**src/rtl/io_port_bridge.sv**
```systemverilog
// External-side endpoint of the processor IN/OUT port interface: RX FIFO feeding in_port_data,
// TX FIFO draining OUT writes over valid/ready, and an RX-pending interrupt request FSM.
module io_port_bridge #(
    parameter int DATA_W   = 16,
    parameter int RX_DEPTH = 4,
    parameter int TX_DEPTH = 4,
    parameter bit INT_EN   = 1'b1
) (
    input  logic              clk,
    input  logic              reset,
    input  logic [DATA_W-1:0] out_port_data,
    input  logic              port_wr,
    output logic [DATA_W-1:0] in_port_data,
    input  logic              port_rd,
    output logic              int_req,
    input  logic              int_ack,
    output logic              tx_full,
    input  logic [DATA_W-1:0] ext_in_data,
    input  logic              ext_in_valid,
    output logic              ext_in_ready,
    output logic [DATA_W-1:0] ext_out_data,
    output logic              ext_out_valid,
    input  logic              ext_out_ready,
    output logic [1:0]        err_flags
);

    localparam int RX_AW = $clog2(RX_DEPTH);
    localparam int TX_AW = $clog2(TX_DEPTH);
    localparam logic [RX_AW:0]   RX_FULL    = (RX_AW + 1)'(RX_DEPTH);
    localparam logic [TX_AW:0]   TX_FULL    = (TX_AW + 1)'(TX_DEPTH);
    localparam logic [RX_AW-1:0] RX_PTR_ONE = RX_AW'(1);
    localparam logic [TX_AW-1:0] TX_PTR_ONE = TX_AW'(1);
    localparam logic [RX_AW:0]   RX_CNT_ONE = (RX_AW + 1)'(1);
    localparam logic [TX_AW:0]   TX_CNT_ONE = (TX_AW + 1)'(1);

    typedef enum logic [1:0] {
        INT_IDLE    = 2'd0,
        INT_REQ     = 2'd1,
        INT_SERVICE = 2'd2
    } int_state_t;

    logic [DATA_W-1:0] r_rxMem [RX_DEPTH];
    logic [RX_AW-1:0]  r_rxWp;
    logic [RX_AW-1:0]  r_rxRp;
    logic [RX_AW:0]    r_rxCount;
    logic [DATA_W-1:0] r_txMem [TX_DEPTH];
    logic [TX_AW-1:0]  r_txWp;
    logic [TX_AW-1:0]  r_txRp;
    logic [TX_AW:0]    r_txCount;
    logic [1:0]        r_errFlags;
    int_state_t        r_intState;
    int_state_t        w_intNext;
    logic              r_intReq;

    logic w_rxEmpty, w_txEmpty;
    logic w_rxPush, w_rxPop, w_txPush, w_txPop;

    assign w_rxEmpty     = (r_rxCount == '0);
    assign w_txEmpty     = (r_txCount == '0);
    assign ext_in_ready  = (r_rxCount != RX_FULL);
    assign tx_full       = (r_txCount == TX_FULL);
    assign ext_out_valid = !w_txEmpty;
    assign w_rxPush      = ext_in_valid && ext_in_ready;
    assign w_rxPop       = port_rd && !w_rxEmpty;
    assign w_txPush      = port_wr && !tx_full;
    assign w_txPop       = ext_out_valid && ext_out_ready;

    assign in_port_data  = w_rxEmpty ? '0 : r_rxMem[r_rxRp];
    assign ext_out_data  = w_txEmpty ? '0 : r_txMem[r_txRp];
    assign err_flags     = r_errFlags;
    assign int_req       = r_intReq;

    // Storage is never reset; stale words are masked by the counts.
    always_ff @(posedge clk) begin
        if (w_rxPush) r_rxMem[r_rxWp] <= ext_in_data;
        if (w_txPush) r_txMem[r_txWp] <= out_port_data;
    end

    always_ff @(posedge clk or posedge reset) begin
        if (reset) begin
            r_rxWp     <= '0;
            r_rxRp     <= '0;
            r_rxCount  <= '0;
            r_txWp     <= '0;
            r_txRp     <= '0;
            r_txCount  <= '0;
            r_errFlags <= '0;
        end else begin
            if (w_rxPush) r_rxWp <= r_rxWp + RX_PTR_ONE;
            if (w_rxPop)  r_rxRp <= r_rxRp + RX_PTR_ONE;
            if (w_rxPush && !w_rxPop)      r_rxCount <= r_rxCount + RX_CNT_ONE;
            else if (!w_rxPush && w_rxPop) r_rxCount <= r_rxCount - RX_CNT_ONE;

            if (w_txPush) r_txWp <= r_txWp + TX_PTR_ONE;
            if (w_txPop)  r_txRp <= r_txRp + TX_PTR_ONE;
            if (w_txPush && !w_txPop)      r_txCount <= r_txCount + TX_CNT_ONE;
            else if (!w_txPush && w_txPop) r_txCount <= r_txCount - TX_CNT_ONE;

            // Overflow is judged on the registered count, so a same-cycle pop cannot rescue the word.
            r_errFlags <= r_errFlags | {port_wr && tx_full, port_rd && w_rxEmpty};
        end
    end

    always_ff @(posedge clk or posedge reset) begin
        if (reset) begin
            r_intState <= INT_IDLE;
            r_intReq   <= 1'b0;
        end else begin
            r_intState <= w_intNext;
            r_intReq   <= (w_intNext == INT_REQ);
        end
    end

    // Request is level-held until acknowledged; a new request needs the FIFO to drain first.
    always_comb begin
        w_intNext = r_intState;
        case (r_intState)
            INT_IDLE:    if (!w_rxEmpty) w_intNext = INT_REQ;
            INT_REQ:     if (int_ack)    w_intNext = INT_SERVICE;
            INT_SERVICE: if (w_rxEmpty)  w_intNext = INT_IDLE;
            default:                     w_intNext = INT_IDLE;
        endcase
        if (!INT_EN) w_intNext = INT_IDLE;
    end

endmodule

```
**config.mk**
```make
export PLATFORM = ihp-sg13g2
export DESIGN_NAME = io_port_bridge
export DESIGN_NICKNAME = d
export VERILOG_FILES = /design/src/rtl/io_port_bridge.sv
export SDC_FILE = /design/constraint.sdc
export NUM_CORES = 1
export LEC_CHECK = 0
export CORE_MARGIN = 22
export CORE_UTILIZATION = 53
export CTS_CLUSTER_SIZE = 6
export DETAILED_ROUTE_END_ITERATION = 8
export DONT_BUFFER_PORTS = 1
export PLACE_DENSITY = 0.69
export SYNTH_ARGS = -nofsm -noshare
export SYNTH_HDL_FRONTEND = slang
export SYNTH_SLANG_ARGS = --single-unit
```
**constraint.sdc**
```tcl
create_clock -name clk -period 1.7 [get_ports clk]
set_clock_uncertainty 0.05 [all_clocks]
set_input_delay 0.17 -clock clk [delete_from_list [all_inputs] [get_ports clk]]
set_output_delay 0.17 -clock clk [all_outputs]
set_load 0.005 [all_outputs]
```
==> impl_results.md, run 1 <==
- Status: complete, but fails checks
- Failing checks: max-fanout violations
- PwrDens: between 1000 and 1500 mW/mm²
- Starting Density: 0.544
- Leak Pwr: approximately 640 nW
- Fillers: approximately 990
- Clk sink count: 146
- Final WS setup: between 0.15 and 0.2 ns
- Critical-path top delay cell: buf_1
- Initial antenna violation count: 0
- Max-cap violations: 0
- Max-fanout violation count: 1
- Sequential-to-total area share from yosys stat: 0.560
- Maximum clock path buffer count: 3
- Dpl hpwl: between 10000 and 15000 µm
- Slowest stage delay, CP: 0.22 ns
- Largest net degree at the start of global routing: 17
- Clock slew at reported path FFs: 0.02 ns
- Minimum clock period: 1.54 ns
- Row cnt: 40
- Most frequent CP cell: buf_1
- I/O pins: 77
- Root buffer cell: buf_8
- RSZ-0062 raised after global routing: no
- Yosys warns: 1
- DIE HEIGHT: 199 µm
- Syn avg cell area: 27.8 µm²
- Taps Inserted: 0
- Final setup vio count: 0
- Final net count: 720
- Final Max Tran Viols: 0
- Total wire length: a little over 20000 µm
- TritonRoute pass-1 iters: 6
- Mapped Area: 0.0128 mm²
- Critical path class: flop to output pin
- Drt initial violations: 153
- Total grt overflow: 0
- Dpl ws: 0.295 ns
- Slew headroom: 0.791
- Core Region: 0.0234 mm²
- Die X: ~200 µm
- Ant. Diodes: 0
- Vias in the first global route: 4536
- Fmax: between 600 and 700 MHz
- Power Total: 15.9 mW
- Slew @ Worst Pin: 0.524 ns
- Cell chain of the critical path: buf_1, nor3_2, buf_2, buf_1, nor2b_1
- Worst-path fanout max: 8
- Peak VDD IR: 7.61 mV
- Worst path arrival time: approximately 1.3 ns
- Num CTS Buffers: 49
- Mean routed wirelength per cell: 29.6 µm
- Placer Congestion: 0.495
- Vias/cell: 5.80
- Wire length of the first global-routing pass: 31500 µm
- Final period utilization: 0.905
- Critical path required time: 1.48 ns
- Yosys cell types: 32
- Synth Register Bits: 146
- DRC viols: 0
- Vias: 4022
- Crit. End Element: output pin
- Area grow syn2layout: 21.4%
- Post-CTS resize count: 0
- PortBufs: 0
- Share of layout cells above drive strength 1: 0.133
- Antenna-violating nets left: 0
- Gate Count Post-Synth: 459
- Startpoint Class: flop
- GR Util All Layers: 0.0708
- Setup TNS: 0 ns
- CTS H-tree depth: 5
- Die area: 0.0397 mm²
- Min-Delay Path Class: input pin to flop
- Worst skew pair latency: 0.37 ns
- Hold Violations, Final: 0
- CTS tree: done
-- critical path, delay by kind of cell, from the launching register on --
kind	cells	cell delay (ns)
buffers and inverters	3	0.53
DFF	1	0.18
and+or+nand+nor	2	0.24
-- cell type report --
| type | instances | area (µm²) | area share |
|---|---|---|---|
| clock buffer | 49 | 1500 | 0.0971 |
| inverter | 6 | 32.7 | 0.00211 |
| sequential | 146 | 7150 | 0.462 |
| timing repair buffer | 81 | 1080 | 0.0695 |
| multi-input combinational | 269 | 4720 | 0.305 |
| clock inverter | 14 | 76.2 | 0.00492 |
| tie | 128 | 929 | 0.0600 |
-- repair_timing --
| item | in CTS | in global routing |
|---|---|---|
| hold endpoints to repair | 148 | 0 |
| hold buffers | 40 | 0 |
| setup endpoints to repair | 0 | 8 |
| setup buffers | 0 | 2 |
-- Yosys cell counts --
cell type,count,area share
dfrbpq_1,146,0.56
mux2_1,112,0.16
nor2b_1,38,0.027
mux4_1,32,0.096
mux2_2,18,0.028
buf_8,14,0.026
buf_16,8,0.028
nand2_1,8,0.0045
xnor2_1,7,0.0080
a21oi_1,6,0.0043
buf_2,6,0.0043
inv_1,6,0.0026
o21ai_1,6,0.0043
buf_4,5,0.0057
nand3_1,5,0.0036
nor2_1,5,0.0028
a21o_1,4,0.0040
and4_1,4,0.0045
buf_1,4,0.0023
nand2b_1,4,0.0028
nor3_1,4,0.0028
nor3_2,4,0.0051
a221oi_1,2,0.0023
nor2_2,2,0.0017
nor4_2,2,0.0034
and2_1,1,0.00071
and4_2,1,0.0013
nand2_2,1,0.00085
nand3b_1,1,0.0010
nand4_1,1,0.00085
tiehi,1,0.00057
xor2_1,1,0.0011
-- layout by cell type (no fill, tap or decap) --
cell | synthesis | layout
nor2_2 | 2 | 2
nor4_2 | 2 | 2
and4_2 | 1 | 1
and2_1 | 1 | 1
nor2b_1 | 38 | 38
buf_1 | 4 | 26
a221oi_1 | 2 | 2
buf_2 | 6 | 7
xnor2_1 | 7 | 7
nor2_1 | 5 | 5
buf_8 | 14 | 39
nand3b_1 | 1 | 1
buf_4 | 5 | 2
nand4_1 | 1 | 1
buf_16 | 8 | 16
tiehi | 1 | 128
xor2_1 | 1 | 1
dfrbpq_1 | 146 | 146
a21o_1 | 4 | 4
nand2_2 | 1 | 1
dlygate4sd3_1 | 0 | 40
and4_1 | 4 | 4
a21oi_1 | 6 | 6
nand2_1 | 8 | 8
nor3_1 | 4 | 4
mux2_1 | 112 | 112
mux4_1 | 32 | 32
nand2b_1 | 4 | 4
mux2_2 | 18 | 18
o21ai_1 | 6 | 6
nor3_2 | 4 | 4
inv_1 | 6 | 20
nand3_1 | 5 | 5
-- registers in the layout (all words and copies together) (netlist names) --
name,count
r_rxWp,2
r_rxMem,64
r_intState,2
r_txRp,2
r_rxRp,2
r_txWp,2
err_flags,2
r_txMem,64
r_rxCount,3
r_txCount,3
-- where the power goes --
part	switching, mW	internal (mW)	total [mW]
Sequential	0.676	7.02	7.69
Clock	1.22	2.81	4.03
Combinational	1.51	2.64	4.14
-- cell families (layout without fill, tap and decap cells) --
logic type,count (synthesis),in the layout,synth area share
muxes,162,162,0.283
DFF,146,146,0.560
and+or+nand+nor,81,81,0.0631
buffers and inverters,43,150,0.0691
AOI/OAI and AO/OA,18,18,0.0148
xor gates and xnor gates,8,8,0.00910
other,1,128,0.000569
-- worst paths after layout --
check | slack, ns | end | start | cells past startpoint
setup / recovery | 0.16 | ext_out_data[7] | r_txCount[1]$_DFFE_PP0P_ | 5
hold / removal | 0.02 | r_rxMem[1][5]$_DFFE_PP_ | ext_in_valid | 2
setup reg to reg | 0.29 | r_rxMem[0][10]$_DFFE_PP_ | r_rxCount[2]$_DFFE_PP0P_ | 4
hold reg to reg | 0.23 | r_intState[0]$_DFF_PP0_ | r_intState[1]$_DFF_PP0_ | 1
max in group asynchronous | 0.97 | r_rxWp[0]$_DFFE_PP0P_ | reset | 3
min in group asynchronous | 0.34 | r_intState[0]$_DFF_PP0_ | reset | 2
-- stage by stage --
stage / std cells / utilization / cell area [µm²] / hold WS [ns]
floorplan: 586 / - / 13700 / 0.196
global placement: 588 / 0.564 / 13200 / 0.205
detailed placement: 588 / 0.564 / 13200 / 0.222
CTS: 691 / 0.660 / 15500 / 0.00804
global route: 693 / 0.661 / 15500 / 0.0101
finish: 693 / 0.661 / 15500 / 0.0215
-- per-layer routing --
| metal | wire [µm] | track usage | up-vias | part of all wire |
|---|---|---|---|---|
| Metal1 | - | - | 2144 | - |
| Metal2 | 11700 | 0.184 | 1850 | 0.57 |
| Metal3 | 8660 | 0.108 | 28 | 0.42 |
| Metal4 | 180 | 0 | 0 | 0.0088 |
| Metal5 | 0 | 0 | - | 0 |
Note: power is estimated with default switching activity, not from simulation.
==> inputs of run 2 (changes only) <==
Settings changed: CORE_UTILIZATION 53 to 35, HOLD_SLACK_MARGIN set to 0.02, PLACE_DENSITY 0.69 to 0.49.
==> impl_results.md, run 2 (synthesis results as in run 1) <==
- Share of layout cells above drive strength 1: 0.136
- Crit. End Element: output pin
- Reg2reg start: r_rxCount[2]$_DFFE_PP0P_
- PwrDens: between 1000 and 1500 mW/mm²
- Int Pwr: between 10 and 15 mW
- Hold Violations, Final: 0
- Die X: 235 µm
- Slowest stage delay, CP: between 0.3 and 0.4 ns
- Biggest regs: r_rxMem x64, r_txMem x64
- Vias in the first global route: approximately 4400
- Final WS setup: 0.130 ns
- Clock Power Share: 0.255
- Ant. Diodes: 0
- Peak VDD IR: 18.9 mV
- FF-to-FF setup slack: 0.30 ns
- Taps Inserted: 0
- Top layer in use: Metal4
- Metal3 Wirelength: 9670 µm
- Area grow syn2layout: 20.8%
- Max-fanout violation count: 1
- Switching pwr: approximately 3.4 mW
- Most common cell after layout, fill and taps aside: dfrbpq_1
- Vias: about 3900
- Largest net degree at the start of global routing: 17
- Wire length of the first global-routing pass: 32500 µm
- Antenna-violating nets left: 0
- Startpoint Class: flop
- Failing checks: max-fanout violations
- Clk sink count: 146
- Root buffer cell: buf_8
- Leak Pwr: approximately 1400 nW
- Final setup vio count: 0
- Core Region: 0.0360 mm²
- Setup TNS: 0 ns
- Worst path arrival time: between 1 and 1.5 ns
- RSZ-0062 raised after global routing: no
- GR Util All Layers: 0.0530
- Placer Congestion: ~0.49
- Starting Density: 0.354
- Worst skew pair latency: approximately 0.37 ns
- Fin util: 0.428
- CTS H-tree depth: 5
- Num CTS Buffers: 49
- Worst-path fanout max: 7
- Status: complete, but fails checks
- Slew @ Worst Pin: 0.436 ns
- Metal4 WL: 89 µm
- Critical-path top delay cell: dfrbpq_1
- Total wire length: 21300 µm
- Clock slew at reported path FFs: approximately 0.030 ns
- Final Max Tran Viols: 0
- Critical path class: flop to output pin
- Combinational power share: 0.259
- Final period utilization: 0.923
- Maximum clock path buffer count: 3
- Mean routed wirelength per cell: between 30 and 40 µm
- Drt initial violations: 124
- Critical path required time: between 1 and 1.5 ns
- Minimum clock period: 1.57 ns
- Sw frac: 0.214
- Total grt overflow: 0
- Vias/cell: 5.69
- Wl on Metal2: 11500 µm
- Hold WS: 0.0706 ns
- DIE HEIGHT: 235 µm
- Min-Delay Path Class: input pin to async pin
- Cell chain of the critical path: buf_2, mux4_1, nor2b_1
- DRC viols: 0
- Final net count: 717
- Die area: 0.0552 mm²
- Slew headroom: 0.826
- TritonRoute pass-1 iters: 4
- Initial antenna violation count: 0
- Dpl ws: 0.268 ns
- CP endpoint: in_port_data[6]
- Fmax: 637 MHz
- Dpl hpwl: around 15000 µm
- Path depth of the worst reg2reg path: 4
- CTS tree: done
- Critical Path Start: r_rxRp[0]$_DFFE_PP0P_
- RR Endpoint: r_rxMem[0][8]$_DFFE_PP_
- Most frequent cells in the layout: 146 x dfrbpq_1, 128 x tiehi, 112 x mux2_1, 38 x nor2b_1
- Flop pwr share: 0.486
- PortBufs: 0
- Max-cap violations: 0
- I/O pins: 77
- Row cnt: 50
## run 2: changes by cell type in the layout (fill, tap and decap cells not counted)
cell,previous run,this run
dlygate4sd3_1,40,37
buf_8,39,37
buf_2,7,11
buf_1,26,24
## run 2: critical path, delay by kind of cell, from the launching register on
family | cells | cell delay [ns]
flip-flops | 1 | 0.31
AND/OR/NAND/NOR | 1 | 0.11
multiplexers | 1 | 0.29
buffers and inverters | 1 | 0.27
## run 2: power by group through the flow
stage                     sequential (mW)  clock (mW)  combinational, mW
after floorplan                      7.43           0               3.80
after global placement               7.72           0               4.03
after detailed placement             7.75           0               4.08
after CTS                            7.72        4.11               4.19
after global routing                 7.86        4.28               4.50
final                                7.69        4.04               4.11
## run 2: area by class of cell
cell class / instances / area [µm²]
clock buffers: 49 / 1500
multi-input cells: 269 / 4720
repair buffers: 78 / 1000
flip-flops and latches: 146 / 7150
fillers: 2088 / 20600
clock inverters: 14 / 76.2
tie cells: 128 / 929
inverters: 6 / 32.7
## run 2: worst min-delay path by stage
stage	to	slack, ns	cells past startpoint
floorplan	r_intState[0]$_DFF_PP0_	0.20	1
global placement	r_intState[0]$_DFF_PP0_	0.21	1
detailed placement	r_intState[0]$_DFF_PP0_	0.22	1
CTS	r_txCount[0]$_DFFE_PP0P_	0.03	4
global route	r_txCount[0]$_DFFE_PP0P_	0.04	4
finish	r_rxRp[0]$_DFFE_PP0P_	0.07	1
## run 2: per-stage QoR
stage | power (mW) | area (µm²) | instances
2_1_floorplan | 11.2 | 13700 | 586
3_3_place_gp | 11.8 | 13200 | 586
3_5_place_dp | 11.8 | 13200 | 586
4_1_cts | 16.0 | 15400 | 686
5_1_grt | 16.6 | 15400 | 690
6_report | 15.8 | 15400 | 690
## run 2: per-layer routing
metal / vias up / track usage
Metal4: 0 / 0
Metal3: 18 / 0.0869
Metal1: 2130 / -
Metal5: - / 0
Metal2: 1777 / 0.130
## run 2: timing repair
item | CTS | global route
endpoints found under the hold margin | 146 | 0
endpoints found under the setup margin | 0 | 6
setup buffers | 0 | 3
hold buffers | 37 | 0
gates resized for setup | 0 | 0
==> inputs of run 3 (changes only) <==
--- a/config.mk
+++ b/config.mk
@@ -6,4 +6,5 @@
 export NUM_CORES = 1
 export LEC_CHECK = 0
+export ABC_AREA = 1
 export CORE_MARGIN = 22
 export CORE_UTILIZATION = 35
@@ -12,5 +13,5 @@
 export DONT_BUFFER_PORTS = 1
 export HOLD_SLACK_MARGIN = 0.02
-export PLACE_DENSITY = 0.49
+export PLACE_DENSITY = 0.48
 export SYNTH_ARGS = -nofsm -noshare
 export SYNTH_HDL_FRONTEND = slang
==> constraint.sdc (replaced) <==
create_clock -name clk -period 1.7 [get_ports clk]
set_clock_uncertainty 0.05 [all_clocks]
set_input_delay 0.17 -clock clk [delete_from_list [all_inputs] [get_ports clk]]
set_output_delay 0.17 -clock clk [all_outputs]
set_load 0.1 [all_outputs]
==> impl_results.md, run 3 <==
- Area grow syn2layout: 24.0%
- Ant. Diodes: 0
- Vias in the first global route: around 6300
- Yosys warns: 1
- Metal4 WL: 83 µm
- Slew headroom: 0.776
- Num CTS Buffers: 49
- Clock slew at reported path FFs: 0.03 ns
- Metal2 Use GR: 0.134
- CTS tree: done
- Min-Delay Path Class: input pin to flop
- Synth Register Bits: 146
- Drt initial violations: 195
- Total grt overflow: 0
- Simple-gate share of the synthesized area: 0.230
- Max-cap violations: 0
- GR Util All Layers: 0.0601
- Placer Congestion: 0.493
- RSZ-0062 raised after global routing: no
- Final period utilization: 0.922
- Area leader, netlist: dfrbpq_1
- Fmax: between 600 and 700 MHz
- Hold Violations, Final: 0
- Most common cell in the netlist: dfrbpq_1
- Share of layout cells above drive strength 1: 0.205
- Critical path required time: between 1 and 1.5 ns
- CTS H-tree depth: 5
- Post-DP Area: 0.0148 mm²
- PortBufs: 0
- Largest net degree at the start of global routing: 17
- Die area: 0.0592 mm²
- Failing checks: max-fanout violations
- Wl on Metal2: 12900 µm
- Taps Inserted: 0
- Complex-gate fraction of the synthesized area: 0.133
- Metal3 Wirelength: 12900 µm
- Die X: 243 µm
- Multi-input logic area: 0.00515 mm²
- Worst skew pair latency: 0.37 ns
- I/O pins: 77
- Starting Density: 0.355
- Initial antenna violation count: 0
- Most common cell after layout, fill and taps aside: dfrbpq_1
- Core Region: 0.0392 mm²
- Maximum clock path buffer count: 3
- Wire length of the first global-routing pass: about 40000 µm
- Row cnt: 52
- Startpoint Class: flop
- Most frequent cells in the layout: 144 x dfrbpq_1, 129 x o21ai_1, 128 x tiehi, 117 x nand2_1, 105 x nand2_2
- Slew @ Worst Pin: 0.561 ns
- Global Route Metal3 Usage: 0.109
- Root buffer cell: buf_8
- Final setup vio count: 0
- Final Max Tran Viols: 0
- Biggest regs: r_rxMem x64, r_txMem x64
- Yosys cell types: 27
- Crit. End Element: output pin
- Vias/cell: 5.15
- Setup TNS: 0 ns
- Largest family of logic cells by synthesized area: simple AND/OR/NAND/NOR gates
- Leak Pwr: 1470 nW
- Yosys top cell area share: 0.514
- Fin util: 0.440
- Fillers: 2442
- Total wire length: ~26000 µm
- Final net count: 1163
- Minimum clock period: 1.57 ns
- Critical path class: flop to output pin
- Syn avg cell area: 16.5 µm²
- Vias: 5849
- Post-synthesis mux area share: 0
- Status: complete, but fails checks
- Mapped Area: ~0.014 mm²
- Gate Count Post-Synth: 844
- Metal4 usage: 0
- Peak VDD IR: 27.6 mV
- Worst path arrival time: 1.35 ns
- DIE HEIGHT: 243 µm
- TritonRoute pass-1 iters: 4
- Prevailing post-synth register cell: dfrbpq_1
- XOR/XNOR Fraction of Synth Area: 0.00626
- Post-route cell area: 0.0172 mm²
- Sequential-to-total area share from yosys stat: 0.514
- Worst-path fanout max: 8
- Post-synth top cells: 146 x dfrbpq_1, 129 x o21ai_1, 117 x nand2_1, 105 x nand2_2, 79 x inv_1
- Dpl hpwl: around 19000 µm
- Max-fanout violation count: 1
- PwrDens: about 1100 mW/mm²
- Register area: a little over 0.007 mm²
- Top cells by area, synth: dfrbpq_1 51%, o21ai_1 8.4%, nand2_2 8.2%
- Antenna-violating nets left: 0
- Grt peak-use layer: Metal2
- Mean routed wirelength per cell: 22.8 µm
- DRC viols: 0
- Clk sink count: roughly 150
run 3: cell count changes in the layout (fill, tap and decap cells not counted), moves of 34 or more:
cell and change:
buf_1 +34, nand2_1 +109, o21ai_1 +123, nand3_1 +34
a21oi_1 +60, mux2_1 -112, inv_1 +72, nor2b_1 -36
nand2_2 +104, nand2b_1 +63
run 3: kinds of logic (layout without fill, tap and decap cells):
kind of cell | after synthesis | in the layout
buffers and inverters | 137 | 302
AOI/OAI and AO/OA | 202 | 202
and+or+nand+nor | 352 | 352
DFF | 146 | 146
xor gates and xnor gates | 6 | 6
other | 1 | 128
run 3: path summary, 6_finish.rpt:
check                                                 to  cells after the start                startpoint  slack, ns
worst max-delay path                     in_port_data[0]                      7     r_rxRp[1]$_DFFE_PP0P_       0.13
worst min-delay path             r_txMem[2][8]$_DFFE_PP_                      2                   port_wr       0.06
worst max register to register   r_txMem[0][6]$_DFFE_PP_                      5  r_txCount[0]$_DFFE_PP0P_       0.24
worst min register to register   r_intState[1]$_DFF_PP0_                      1   r_intState[1]$_DFF_PP0_       0.23
max in group asynchronous       r_txCount[0]$_DFFE_PP0P_                      3                     reset       0.89
min in group asynchronous         err_flags[0]$_DFF_PP0_                      2                     reset       0.41
run 3: area by class of cell:
class / instances / share of cell area
Tie cell: 128 / 0.0539
Sequential cell: 146 / 0.415
Clock inverter: 14 / 0.00442
Timing Repair Buffer: 156 / 0.113
Clock buffer: 49 / 0.0872
Inverter: 83 / 0.0282
Multi-Input combinational cell: 560 / 0.299
run 3: power by group:
group	total, mW	internal, mW	switching [mW]
Clock	4.08	2.81	1.27
Sequential	7.49	6.84	0.649
Combinational	7.66	2.62	5.04
run 3: metrics by stage:
step / cells / setup WS [ns] / power (mW) / hold slack [ns]
2_1_floorplan: 971 / 0.272 / 13.3 / 0.203
3_3_place_gp: 1032 / 0.216 / 14.8 / 0.215
3_5_place_dp: 1032 / 0.189 / 14.8 / 0.216
4_1_cts: 1133 / 0.00170 / 19.3 / 0.0447
5_1_grt: 1136 / 0.00516 / 20.3 / 0.0755
6_report: 1136 / 0.133 / 19.2 / 0.0578
run 3: critical path, cell delays in order (launching register included):
cell and delay (ns):
dfrbpq_1 0.17, inv_1 0.11, buf_8 0.13, buf_1 0.12, a21oi_1 0.09, o21ai_1 0.06, a21oi_1 0.08, buf_2 0.23
run 3: per-layer routing:
metal	vias up	share of wire
Metal1	3275	-
Metal4	0	0.0032
Metal2	2540	0.50
Metal3	34	0.50
Metal5	-	0
run 3: what timing repair did:
action / CTS / global route
pin swaps: 0 / 1
setup endpoints to repair: 17 / 27
hold endpoints to repair: 149 / 0
hold buffers: 38 / 0
setup buffers: 0 / 3
gates resized for setup: 17 / 20
